## config.mk

```make
export PLATFORM = asap7
export DESIGN_NAME = restoring_divider
export DESIGN_NICKNAME = d
export VERILOG_FILES = /design/src/rtl/divider_pkg.sv /design/src/rtl/Subtractor_Nbit.sv /design/src/rtl/adder4_slice.sv /design/src/rtl/restoring_divider.sv
export SDC_FILE = /design/constraint.sdc
export NUM_CORES = 1
export LEC_CHECK = 0
export BUFFER_PORTS_ARGS = -buffer_cell BUFx2_ASAP7_75t_R
export CAP_MARGIN = 20
export CORE_MARGIN = 1
export CORE_UTILIZATION = 45
export CORNER = BC
export CTS_CLUSTER_DIAMETER = 25
export DETAILED_ROUTE_END_ITERATION = 10
export PLACE_DENSITY = 0.66
export SYNTH_ARGS = -nofsm -noshare
export SYNTH_HDL_FRONTEND = slang
export SYNTH_SLANG_ARGS = --single-unit
```

## constraint.sdc

```tcl
# times in ps, capacitances in fF
create_clock -name clk -period 965 [get_ports clk]
set_input_delay 144.75 -clock clk [delete_from_list [all_inputs] [get_ports clk]]
set_output_delay 144.75 -clock clk [all_outputs]
set_load 0.5 [all_outputs]
```

## src/rtl/divider_pkg.sv

```systemverilog
// Shared constants for the restoring divider: FSM encoding, default width and
// the iteration-counter sizing helper.
package divider_pkg;

  localparam int DEFAULT_WIDTH = 16;

  typedef logic [1:0] state_t;

  localparam state_t ST_IDLE = 2'd0;
  localparam state_t ST_RUN  = 2'd1;
  localparam state_t ST_DONE = 2'd2;

  // Counter must hold the value WIDTH itself, hence WIDTH+1 codes.
  function automatic int cnt_width(input int width);
    return $clog2(width + 1);
  endfunction

endpackage

```

## src/rtl/Subtractor_Nbit.sv

```systemverilog
// WIDTH+1-bit subtractor a - b built from chained 4-bit adder slices plus one
// extra top bit; carry_out=1 means no borrow (a >= b).
module Subtractor_Nbit #(
  parameter int WIDTH = 16
) (
  input  logic [WIDTH:0] a,
  input  logic [WIDTH:0] b,
  output logic [WIDTH:0] diff,
  output logic           carry_out
);

  localparam int SLICES = WIDTH / 4;

  logic [WIDTH:0]  b_inv;
  logic [SLICES:0] carry;

  assign b_inv    = ~b;
  assign carry[0] = 1'b1;

  for (genvar i = 0; i < SLICES; i++) begin : g_slice
    adder4_slice u_slice (
      .a    (a[4*i +: 4]),
      .b    (b_inv[4*i +: 4]),
      .cin  (carry[i]),
      .sum  (diff[4*i +: 4]),
      .cout (carry[i + 1])
    );
  end

  assign diff[WIDTH] = a[WIDTH] ^ b_inv[WIDTH] ^ carry[SLICES];
  assign carry_out   = (a[WIDTH] & b_inv[WIDTH]) |
                       (carry[SLICES] & (a[WIDTH] ^ b_inv[WIDTH]));

endmodule

```

## src/rtl/adder4_slice.sv

```systemverilog
// 4-bit ripple-carry adder slice shared with the reducer datapath.
module adder4_slice (
  input  logic [3:0] a,
  input  logic [3:0] b,
  input  logic       cin,
  output logic [3:0] sum,
  output logic       cout
);

  logic [4:0] carry;

  always_comb begin
    carry[0] = cin;
    sum      = '0;
    for (int i = 0; i < 4; i++) begin
      sum[i]       = a[i] ^ b[i] ^ carry[i];
      carry[i + 1] = (a[i] & b[i]) | (carry[i] & (a[i] ^ b[i]));
    end
  end

  assign cout = carry[4];

endmodule

```

## src/rtl/restoring_divider.sv

```systemverilog
// Multi-cycle restoring divider, one quotient bit per clock behind start/done.
// Define DIVIDER_SIGNED_EN for two's-complement operands (truncating division).
//
//   state   | meaning
//   --------+-----------------------------------------------------------
//   ST_IDLE | waiting for start; done pulse from previous op clears here
//   ST_RUN  | one shift/trial-subtract per edge, counter counts down
//   ST_DONE | load quotient/remainder (sign fixup), pulse done
module restoring_divider
  import divider_pkg::*;
#(
  parameter int WIDTH = DEFAULT_WIDTH
) (
  input  logic             clk,
  input  logic             rst,
  input  logic             start,
  input  logic [WIDTH-1:0] dividend,
  input  logic [WIDTH-1:0] divisor,
  output logic             busy,
  output logic             done,
  output logic [WIDTH-1:0] quotient,
  output logic [WIDTH-1:0] remainder,
  output logic             div_by_zero
);

  localparam int CW = cnt_width(WIDTH);

  state_t         state;
  logic [CW-1:0]  cnt;
  logic [WIDTH-1:0] dvd_sr;
  logic [WIDTH-1:0] dvs;
  logic [WIDTH:0] partial_rem;
  logic [WIDTH:0] shifted;
  logic [WIDTH:0] trial;
  logic           no_borrow;
  logic           dz;
`ifdef DIVIDER_SIGNED_EN
  logic [WIDTH-1:0] dvd_orig;
  logic             neg_q;
  logic             neg_r;
`endif

  // Dividend register doubles as the quotient shift register.
  assign shifted = (partial_rem << 1) | {{WIDTH{1'b0}}, dvd_sr[WIDTH-1]};

  Subtractor_Nbit #(.WIDTH(WIDTH)) u_sub (
    .a         (shifted),
    .b         ({1'b0, dvs}),
    .diff      (trial),
    .carry_out (no_borrow)
  );

  assign busy = (state != ST_IDLE);

  always_ff @(posedge clk) begin
    if (rst) begin
      state       <= ST_IDLE;
      cnt         <= '0;
      dvd_sr      <= '0;
      dvs         <= '0;
      partial_rem <= '0;
      dz          <= 1'b0;
      done        <= 1'b0;
      quotient    <= '0;
      remainder   <= '0;
      div_by_zero <= 1'b0;
`ifdef DIVIDER_SIGNED_EN
      dvd_orig    <= '0;
      neg_q       <= 1'b0;
      neg_r       <= 1'b0;
`endif
    end else begin
      case (state)
        ST_IDLE: begin
          done <= 1'b0;
          if (start) begin
            partial_rem <= '0;
            cnt         <= CW'(WIDTH);
            dz          <= (divisor == '0);
`ifdef DIVIDER_SIGNED_EN
            dvd_sr      <= dividend[WIDTH-1] ? -dividend : dividend;
            dvs         <= divisor[WIDTH-1]  ? -divisor  : divisor;
            dvd_orig    <= dividend;
            neg_q       <= dividend[WIDTH-1] ^ divisor[WIDTH-1];
            neg_r       <= dividend[WIDTH-1];
`else
            dvd_sr      <= dividend;
            dvs         <= divisor;
`endif
            state       <= (divisor == '0) ? ST_DONE : ST_RUN;
          end
        end
        ST_RUN: begin
          partial_rem <= no_borrow ? trial : shifted;
          dvd_sr      <= {dvd_sr[WIDTH-2:0], no_borrow};
          cnt         <= cnt - CW'(1);
          if (cnt == CW'(1)) state <= ST_DONE;
        end
        ST_DONE: begin
          done        <= 1'b1;
          div_by_zero <= dz;
          state       <= ST_IDLE;
`ifdef DIVIDER_SIGNED_EN
          if (dz) begin
            quotient  <= '1;
            remainder <= dvd_orig;
          end else begin
            quotient  <= neg_q ? -dvd_sr : dvd_sr;
            remainder <= neg_r ? -partial_rem[WIDTH-1:0] : partial_rem[WIDTH-1:0];
          end
`else
          if (dz) begin
            quotient  <= '1;
            remainder <= dvd_sr;
          end else begin
            quotient  <= dvd_sr;
            remainder <= partial_rem[WIDTH-1:0];
          end
`endif
        end
        default: state <= ST_IDLE;
      endcase
    end
  end

endmodule

```

==> results.toml, run 1 <==
[timing]
min_period_ps = 572.0
max_slew_margin_pct = 32.23
rsz0062_at_grt = "false"
fin_skew_ps = 3.096
setup_viol = 0
slew_violations = 0
max_freq_mhz = 1748
fin_crit_sh_pct = 59.27
fin_ws_ps = 393.0
tightestPinTransition_ps = 216.9
finalSetupTns_ps = 0
finalHoldViolations = 0

[global_route]
grt_use_m3_pct = 15.21
grt_usage_pct = 8.137
grt_pass1_wl_um = 2061
grt_pass1_vias = 4174
grt_max_degree = 57
m4_usage_pct = 1.954
gr-total-overflow = 0
top_usage_layer = "M2"
grt_use_m2_pct = 19.34

[placement]
dpl.hpwl_um = 921.7
pre_cts_ws_ps = 387.6
port_buffers = 69
gp_congestion = 0.5380

[setup_path]
slowest_stage = "DFFHQNx1"
path_class = "flip-flop to flip-flop"
worstPathRequired_ps = 1006
crit_arrival_ps = 613
endpoint_kind = "flip-flop"
cpPeakStageDelay_ps = 44
cp_max_fo = 14
start_kind = "flip-flop"

[detailed_routing]
vias = 4497
drtIter0Drc = 144
postRouteAntennaNets = 0
wl_m2_um = 533
routed_via_density = 7.116
m4_length_um = 89
first_pass_iters = 4
wire_per_inst_um = 2.024
drc_errors = 0
m3_length_um = 600
wl_um = 1279

[clock_network]
clk_pin_slew_worst_paths_ps = 19
clk_latency_ps = 49
htreeDepth = 3
cts_sinks = 90
cts_resized = 0
postCtsSetupBuffers = 0
clockRootBuffer = "BUFx4"
cts_hold_buf = 0
cts_tree = "built"
numCtsBuffers = 9
cts_buffer_depth = 2

[finish]
n_fill_cell = 760
area_growth_pct = 9.509
final_nets = 588
diodes = 0
drive_gt1_share_pct = 29.60

[min_path]
hold_path_class = "flip-flop to flip-flop"

[yosys]
synth_cell_types = 35
synth_seq_area_share_pct = 39.53
synth-async-reset-ratio_pct = 0
synth_nets = 542
synth.avg_cell_area_um2 = 0.1347
synth_flop_cell = "DFFHQNx1"
synth_area_um2 = 66.40
netlist_instances = 493
yosys_warnings = 1
ys_ff_latch = 90

[die]
io_pins = 70
die_height_um = 14.15
die-area_um2 = 200.1
core.rowCount = 44
core-area_um2 = 143.7
initial_core_util_pct = 46.21
die_x_um = 14.15

[flow_run]
drv_cap = 0

[outcome]
outcome = "completed"

[pwr]
p_per_area_mw_per_mm2 = 4480
peakVddDrop_mv = 0.9411
p_leak_nw = 40.47
## power breakdown
part | internal, mW | switching (mW)
registers | 0.156 | 0.0151
clock network | 0.0354 | 0.0466
logic | 0.0362 | 0.0361
## sequential cells by signal, indices dropped and copies added (netlist names)
name,cells
dvd_sr,16
dvs,16
partial_rem,16
quotient,16
remainder,16
cnt,5
state,2
div_by_zero,1
done,1
dz,1
## cells in the final DEF (no fill, tap or decap), types with 2 or more instances in the layout
master / netlist / layout
AO21x1: 10 / 10
AO22x1: 9 / 9
BUFx2: 26 / 71
OA211x2: 38 / 38
BUFx4: 0 / 9
OAI21x1: 2 / 2
BUFx3: 5 / 2
AND2x4: 2 / 2
AOI211x1: 33 / 33
AOI221x1: 5 / 5
DFFHQNx1: 90 / 90
INVx1: 100 / 100
AOI21x1: 12 / 12
INVx3: 1 / 2
NAND2x1: 23 / 23
AND3x1: 25 / 25
AO221x1: 24 / 24
MAJx2: 2 / 2
XNOR2x2: 2 / 2
FAx1: 14 / 14
AND4x1: 4 / 4
OR3x1: 5 / 5
NOR2x1: 18 / 18
OA21x2: 4 / 4
BUFx4f: 0 / 4
OR4x1: 5 / 5
OR2x2: 20 / 20
## final timing paths
check / slack (ps) / endpoint / depth (start not counted) / start
max: 393 / partial_rem[9]$_SDFFE_PP0P_ / 32 / dvs[0]$_SDFFE_PP0P_
min: 40 / quotient[6]$_SDFFE_PP0P_ / 1 / quotient[6]$_SDFFE_PP0P_
max reg2reg: 393 / partial_rem[9]$_SDFFE_PP0P_ / 32 / dvs[0]$_SDFFE_PP0P_
min reg2reg: 40 / quotient[6]$_SDFFE_PP0P_ / 1 / quotient[6]$_SDFFE_PP0P_
## worst max-delay path, delay by kind of cell (launching register included)
family                     cells  cell delay (ps)
adders and majority gates     15              270
buffers and inverters         14              171
AOI/OAI and AO/OA              1               26
and+or+nand+nor                2               50
DFF                            1               44
## routing by layer
| metal | vias to the layer above | part of all wire [%] |
|---|---|---|
| M1 | 1751 | - |
| M2 | 2464 | 42 |
| M3 | 223 | 47 |
| M4 | 59 | 7.0 |
| M5 | 0 | 4.4 |
| M6 | 0 | 0 |
| M7 | - | 0 |
## kinds of logic (layout without fill, tap and decap cells)
logic type,after synthesis,count (layout),synth area share (%)
adder cells (fa/ha/maj),16,16,4.699
AO/OA/AOI/OAI,140,140,29.14
buffers and inverters,138,189,11.44
XOR/XNOR,2,2,0.4831
AND/OR/NAND/NOR,107,107,14.71
flip-flops,90,90,39.53
## through the flow
stage	total power [mW]	hold WS, ps	cells	cell area, um^2	utilization (%)
finish	0.3257	40.36	632	72.71	50.60
floorplan	0.2376	39.04	493	66.40	-
detailed placement	0.2490	40.23	616	71.11	49.48
CTS	0.3272	40.78	632	72.71	50.60
global route	0.3359	41.34	632	72.71	50.60
global placement	0.2481	40.24	616	71.11	49.48
## layout make-up
cell class / count / area [um^2] / area share, %
clock buffer: 15 / 1.531 / 2.105
clock inverter: 1 / 0.07290 / 0.1003
inverter: 102 / 4.534 / 6.236
multi-input combinational: 265 / 32.56 / 44.78
sequential: 90 / 26.24 / 36.09
tap: 88 / 2.566 / 3.529
timing repair buffer: 71 / 5.205 / 7.159
## cell usage after synthesis (4+ instances only)
cell type | count | area (um^2)
AO21x1 | 10 | 0.8748
NOR2x1 | 18 | 1.575
BUFx3 | 5 | 0.4374
AND3x1 | 25 | 2.187
DFFHQNx1 | 90 | 26.24
AO221x1 | 24 | 3.499
OR3x1 | 5 | 0.4374
BUFx2 | 26 | 1.895
BUFx6f | 5 | 0.7290
NAND2x1 | 23 | 2.012
OA211x2 | 38 | 4.432
OA21x2 | 4 | 0.4082
AOI211x1 | 33 | 5.774
AND4x1 | 4 | 0.4082
INVx1 | 100 | 4.374
AO22x1 | 9 | 1.181
AOI21x1 | 12 | 1.400
FAx1 | 14 | 2.858
OR2x2 | 20 | 1.750
AOI221x1 | 5 | 1.021
OR4x1 | 5 | 0.5103
Power figures use the tool's default switching activity.
==> run 2, diff against run 1 <==
==> constraint.sdc (replaced) <==
# times in ps, capacitances in fF
create_clock -name clk -period 600 [get_ports clk]
set_input_delay 90 -clock clk [delete_from_list [all_inputs] [get_ports clk]]
set_output_delay 90 -clock clk [all_outputs]
set_load 0.5 [all_outputs]
==> results.toml, run 2 (synthesis results as in run 1) <==
[global_route]
grt_pass1_vias = 4236
grt_max_degree = 56
grt_pass1_wl_um = 2034
gr-total-overflow = 0
grt_usage_pct = 7.979

[setup_path]
reg2reg_depth = 32
cp_max_fo = 7
cpPeakStageDelay_ps = 44
r2r_slack_ps = 30
crit_arrival_ps = 610
worstReg2RegEnd = "partial_rem[7]$_SDFFE_PP0P_"
endpoint_kind = "flip-flop"
r2r-start = "dvs[0]$_SDFFE_PP0P_"
slowest_stage = "DFFHQNx1"
path_class = "flip-flop to flip-flop"
start_kind = "flip-flop"
worstPathRequired_ps = 640

[outcome]
outcome = "completed"

[min_path]
hold_end = "quotient[6]$_SDFFE_PP0P_"
hold_path_class = "flip-flop to flip-flop"
hold_depth = 1
worstHoldStart = "quotient[6]$_SDFFE_PP0P_"

[placement]
dpl.hpwl_um = 913.3
gp_congestion = 0.5390
port_buffers = 69

[detailed_routing]
wl_um = 1279
first_pass_iters = 4
drc_errors = 0
m3_length_um = 603
wire_per_inst_um = 2.017
drtIter0Drc = 165
wl_m2_um = 520
vias = 4414
routed_via_density = 6.962
postRouteAntennaNets = 0
m4_length_um = 101

[die]
die-area_um2 = 200.1
die_x_um = 14.15
initial_core_util_pct = 46.21
io_pins = 70
die_height_um = 14.15
core.rowCount = 44
core-area_um2 = 143.7

[pwr]
peakVddDrop_mv = 1.645
p_leak_nw = 41.04
p_per_area_mw_per_mm2 = 7424
p_total_uw = 543.7

[clock_network]
clk_pin_slew_worst_paths_ps = 20
cts_hold_buf = 0
clockRootBuffer = "BUFx4"
numCtsBuffers = 9
cts_sinks = 90
cts_buffer_depth = 2
postCtsSetupBuffers = 0
cts_resized = 0
cts_tree = "built"
clk_latency_ps = 48
htreeDepth = 3

[finish]
ff_latch_area_um2 = 26.24
diodes = 0
area_growth_pct = 10.30
multi_input_area_um2 = 32.78
final_nets = 590
drive_gt1_share_pct = 29.67
n_fill_cell = 743
final_cell_mix = "INVx1 (100), DFFHQNx1 (90), BUFx2 (70), OA211x2 (39), AOI211x1 (33)"
final_common_cell = "INVx1"

[timing]
min_period_ps = 569.6
rsz0062_at_grt = "false"
fin_crit_sh_pct = 94.93
finalHoldViolations = 0
finalSetupTns_ps = 0
setup_viol = 0
tightestPinTransition_ps = 212.7
slew_violations = 0
max_freq_mhz = 1756
max_slew_margin_pct = 33.53
fin_skew_ps = 3.032

[flow_run]
drv_cap = 0
[run 2: cell types whose count changed in the layout (fill, tap and decap cells not counted), sizes merged]
cell / before / now
OA211: 38 / 39
AND4: 5 / 6
INV: 103 / 105
BUF: 86 / 84
[run 2: through the flow]
step | hold WS, ps | setup WS [ps] | util [%] | instances | area (um^2)
2_1_floorplan | 39.04 | 44.25 | - | 493 | 66.40
3_3_place_gp | 40.24 | 29.84 | 49.48 | 616 | 71.11
3_5_place_dp | 40.18 | 23.14 | 49.48 | 616 | 71.11
4_1_cts | 40.78 | 24.46 | 50.81 | 632 | 73.02
5_1_grt | 41.35 | 0.5490 | 50.96 | 634 | 73.24
6_report | 40.42 | 30.42 | 50.96 | 634 | 73.24
[run 2: worst max path at each step]
stage,startpoint,end,slack [ps],cells after the start
2_1_floorplan,dvs[0]$_SDFFE_PP0P_,partial_rem[10]$_SDFFE_PP0P_,44,33
5_1_grt,dvs[0]$_SDFFE_PP0P_,partial_rem[14]$_SDFFE_PP0P_,0.5,32
6_report,dvs[0]$_SDFFE_PP0P_,partial_rem[7]$_SDFFE_PP0P_,30,32
4_1_cts,dvs[0]$_SDFFE_PP0P_,partial_rem[9]$_SDFFE_PP0P_,24,32
3_5_place_dp,dvs[0]$_SDFFE_PP0P_,partial_rem[5]$_SDFFE_PP0P_,23,33
3_3_place_gp,dvs[0]$_SDFFE_PP0P_,partial_rem[10]$_SDFFE_PP0P_,30,32
[run 2: critical path: cells and delay by family, from the launching register on]
family / cells / cell delay, ps
adder cells (fa/ha/maj): 15 / 272
AO/OA/AOI/OAI: 1 / 25
flip-flops: 1 / 44
buffers and inverters: 14 / 172
AND/OR/NAND/NOR: 2 / 46
[run 2: area by class of cell]
type                            count  share of cell area [%]
Multi-Input combinational cell    267                   44.75
Sequential cell                    90                   35.84
Timing Repair Buffer               71                   7.107
Inverter                          102                   6.192
Tap cell                           88                   3.504
Clock buffer                       13                   2.309
Clock inverter                      3                  0.2986
[run 2: report_power, final]
group | switching [mW] | internal, mW | total [mW]
clock | 0.0773 | 0.0742 | 0.152
sequential | 0.0240 | 0.251 | 0.275
combinational | 0.0586 | 0.0583 | 0.117
[run 2: per-layer routing]
layer	GRT usage, %	vias up	share of wire (%)
M6	0	0	0
M4	2.014	49	7.9
M1	-	1761	-
M5	3.258	0	4.1
M7	0	-	0
M2	18.66	2374	41
M3	15.18	230	47
==> run 3, diff against run 2 <==
--- a/config.mk
+++ b/config.mk
@@ -7,12 +7,13 @@
 export LEC_CHECK = 0
 export BUFFER_PORTS_ARGS = -buffer_cell BUFx2_ASAP7_75t_R
 export CAP_MARGIN = 20
-export CORE_MARGIN = 1
 export CORE_UTILIZATION = 45
 export CORNER = BC
 export CTS_CLUSTER_DIAMETER = 25
 export DETAILED_ROUTE_END_ITERATION = 10
-export PLACE_DENSITY = 0.66
+export PLACE_DENSITY = 0.68
 export SYNTH_ARGS = -nofsm -noshare
 export SYNTH_HDL_FRONTEND = slang
+export SYNTH_HIERARCHICAL = 1
+export SYNTH_MINIMUM_KEEP_SIZE = 0
 export SYNTH_SLANG_ARGS = --single-unit
==> results.toml, run 3 <==
[die]
initial_core_util_pct = 45.61
io_pins = 70
core.rowCount = 46
die_x_um = 14.56
die_height_um = 14.56
core-area_um2 = 155.6
die-area_um2 = 211.9

[global_route]
grt_pass1_vias = 4362
grt_pass1_wl_um = 2140
gr-total-overflow = 0
grt_max_degree = 51
grt_usage_pct = 7.842

[timing]
finalSetupTns_ps = -948.9
tightestPinTransition_ps = 208.0
rsz0062_at_grt = "true"
min_period_ps = 659.1
finalHoldViolations = 0
fin_crit_sh_pct = 109.9
max_freq_mhz = 1517
fin_ws_ps = -59.15
max_slew_margin_pct = 35.00
setup_viol = 17
slew_violations = 0
whs_ps = 40.61
fin_skew_ps = 4.153

[detailed_routing]
wl_um = 1309
drtIter0Drc = 121
drc_errors = 0
wire_per_inst_um = 1.917
vias = 4536
first_pass_iters = 4
postRouteAntennaNets = 0
routed_via_density = 6.641

[clock_network]
numCtsBuffers = 9
cts_buffer_depth = 2
cts_sinks = 90
cts_tree = "built"
htreeDepth = 3
clockRootBuffer = "BUFx4"
clk_pin_slew_worst_paths_ps = 23
clk_latency_ps = 51

[yosys]
yosys-top-cells-area = "DFFHQNx1 (37%), AOI211x1 (12%), OA211x2 (8.9%)"
synth_flop_cell = "DFFHQNx1"
synth_cell_types = 35
synth_common_cells = "DFFHQNx1 (90), INVx1 (72), OA211x2 (54)"
synth-async-reset-ratio_pct = 0
post-synth-top-count-cell = "DFFHQNx1"
synth_nets = 591
synth_area_um2 = 70.98
synth_top_area_share_pct = 36.98
synth.avg_cell_area_um2 = 0.1317
yosys_warnings = 37
yosysTopAreaCell = "DFFHQNx1"
netlist_instances = 539
synth_seq_area_share_pct = 36.98
ys_ff_latch = 90

[placement]
dpl.hpwl_um = 945.2
dpl.cell_count = 666
pre_cts_ws_ps = -61.31
port_buffers = 69
gp_congestion = 0.5435

[setup_path]
path_class = "flip-flop to flip-flop"
crit_arrival_ps = 701
cpPeakStageDelay_ps = 40
crit_top_cell = "INVx3"
endpoint_kind = "flip-flop"
cp_max_fo = 21
reg2reg_depth = 41
worstPathRequired_ps = 642
start_kind = "flip-flop"
slowest_stage = "DFFHQNx1"

[pwr]
p_per_area_mw_per_mm2 = 7066
p_leak_nw = 47.56
pwr-share-comb_pct = 24.2
p_clk_share_pct = 28.5
p_switching_uw = 177.8
peakVddDrop_mv = 1.621
p_sw_share_pct = 32.01
internal_power_uw = 377.6
pwr-share-seq_pct = 47.3

[outcome]
outcome = "complete, but fails checks"
violations = "setup timing"

[finish]
n_fill_cell = 807
final_cell_mix = "DFFHQNx1 (90), INVx1 (71), BUFx2 (69), OA211x2 (54), INVx3 (52)"
final_nets = 638
multi_input_area_um2 = 33.99
drive_gt1_share_pct = 41.12
ff_latch_area_um2 = 26.24
fin_cells = 683
area_growth_pct = 10.76
final_common_cell = "DFFHQNx1"
diodes = 0

[flow_run]
drv_cap = 0

[min_path]
hold_depth = 1
hold_path_class = "flip-flop to flip-flop"
==> run 3: changes by cell type after synthesis, moves of 16 or more <==
cell	change
NAND2x1	-19
OA211x2	+16
INVx3	+50
AO32x1	+16
INVx1	-28
AO221x1	-24
==> run 3: logic make-up after synthesis <==
kind of cell | share of synthesized area, %
compound gates | 29.29
fa+ha+maj | 4.889
xor+xnor | 0.2260
buf+inv | 15.02
simple gates | 13.48
flops | 36.98
other cells | 0.1233
==> run 3: path summary, 6_finish.rpt <==
check,from,slack [ps],endpoint
hold / removal,remainder[7]$_SDFFE_PP0P_,41,remainder[7]$_SDFFE_PP0P_
hold reg to reg,remainder[7]$_SDFFE_PP0P_,41,remainder[7]$_SDFFE_PP0P_
setup reg to reg,dvs[0]$_SDFFE_PP0P_,-59,partial_rem[8]$_SDFFE_PP0P_
setup / recovery,dvs[0]$_SDFFE_PP0P_,-59,partial_rem[8]$_SDFFE_PP0P_
==> run 3: layer usage <==
| metal | routed length [um] | track usage, % | share of wire, % |
|---|---|---|---|
| M4 | 107 | 2.085 | 8.2 |
| M3 | 601 | 14.20 | 46 |
| M5 | 39 | 2.839 | 3.0 |
| M7 | 0 | 0 | 0 |
| M6 | 0 | 0 | 0 |
| M2 | 560 | 19.27 | 43 |
==> run 3: power by group through the flow <==
stage / Combinational [mW] / Clock, mW / Sequential [mW]
final: 0.135 / 0.158 / 0.263
after detailed placement: 0.135 / 0 / 0.272
after global routing: 0.142 / 0.166 / 0.264
after CTS: 0.135 / 0.160 / 0.263
after floorplan: 0.121 / 0 / 0.269
after global placement: 0.133 / 0 / 0.271
==> run 3: stage by stage <==
step           util (%)  total power [mW]  area (um^2)
3_3_place_gp      48.64            0.4046        75.68
3_5_place_dp      48.64            0.4061        75.68
5_1_grt           50.52            0.5716        78.62
6_report          50.52            0.5555        78.62
4_1_cts           50.36            0.5571        78.35
2_1_floorplan         -            0.3906        71.11
==> run 3: critical path, delay by kind of cell (launching register included) <==
kind            cells  cell delay [ps]
fa+ha+maj          17              371
simple gates        2               26
buf+inv            20              174
flops               1               40
compound gates      2               30
==> run 3: layout make-up <==
class                           instances  area share [%]
Clock inverter                          6           1.614
Inverter                              124           8.902
Timing Repair Buffer                   77           7.622
Tie cell                                2          0.1113
Tap cell                               92           3.412
Sequential cell                        90           33.38
Multi-Input combinational cell        282           43.23
Clock buffer                           10           1.725
==> run 3: timing repair <==
action,in CTS,in global routing
setup buffers,0,0
endpoints found under the setup margin,17,17
gates resized for setup,2,0
endpoints found under the hold margin,0,0
hold buffers,0,0
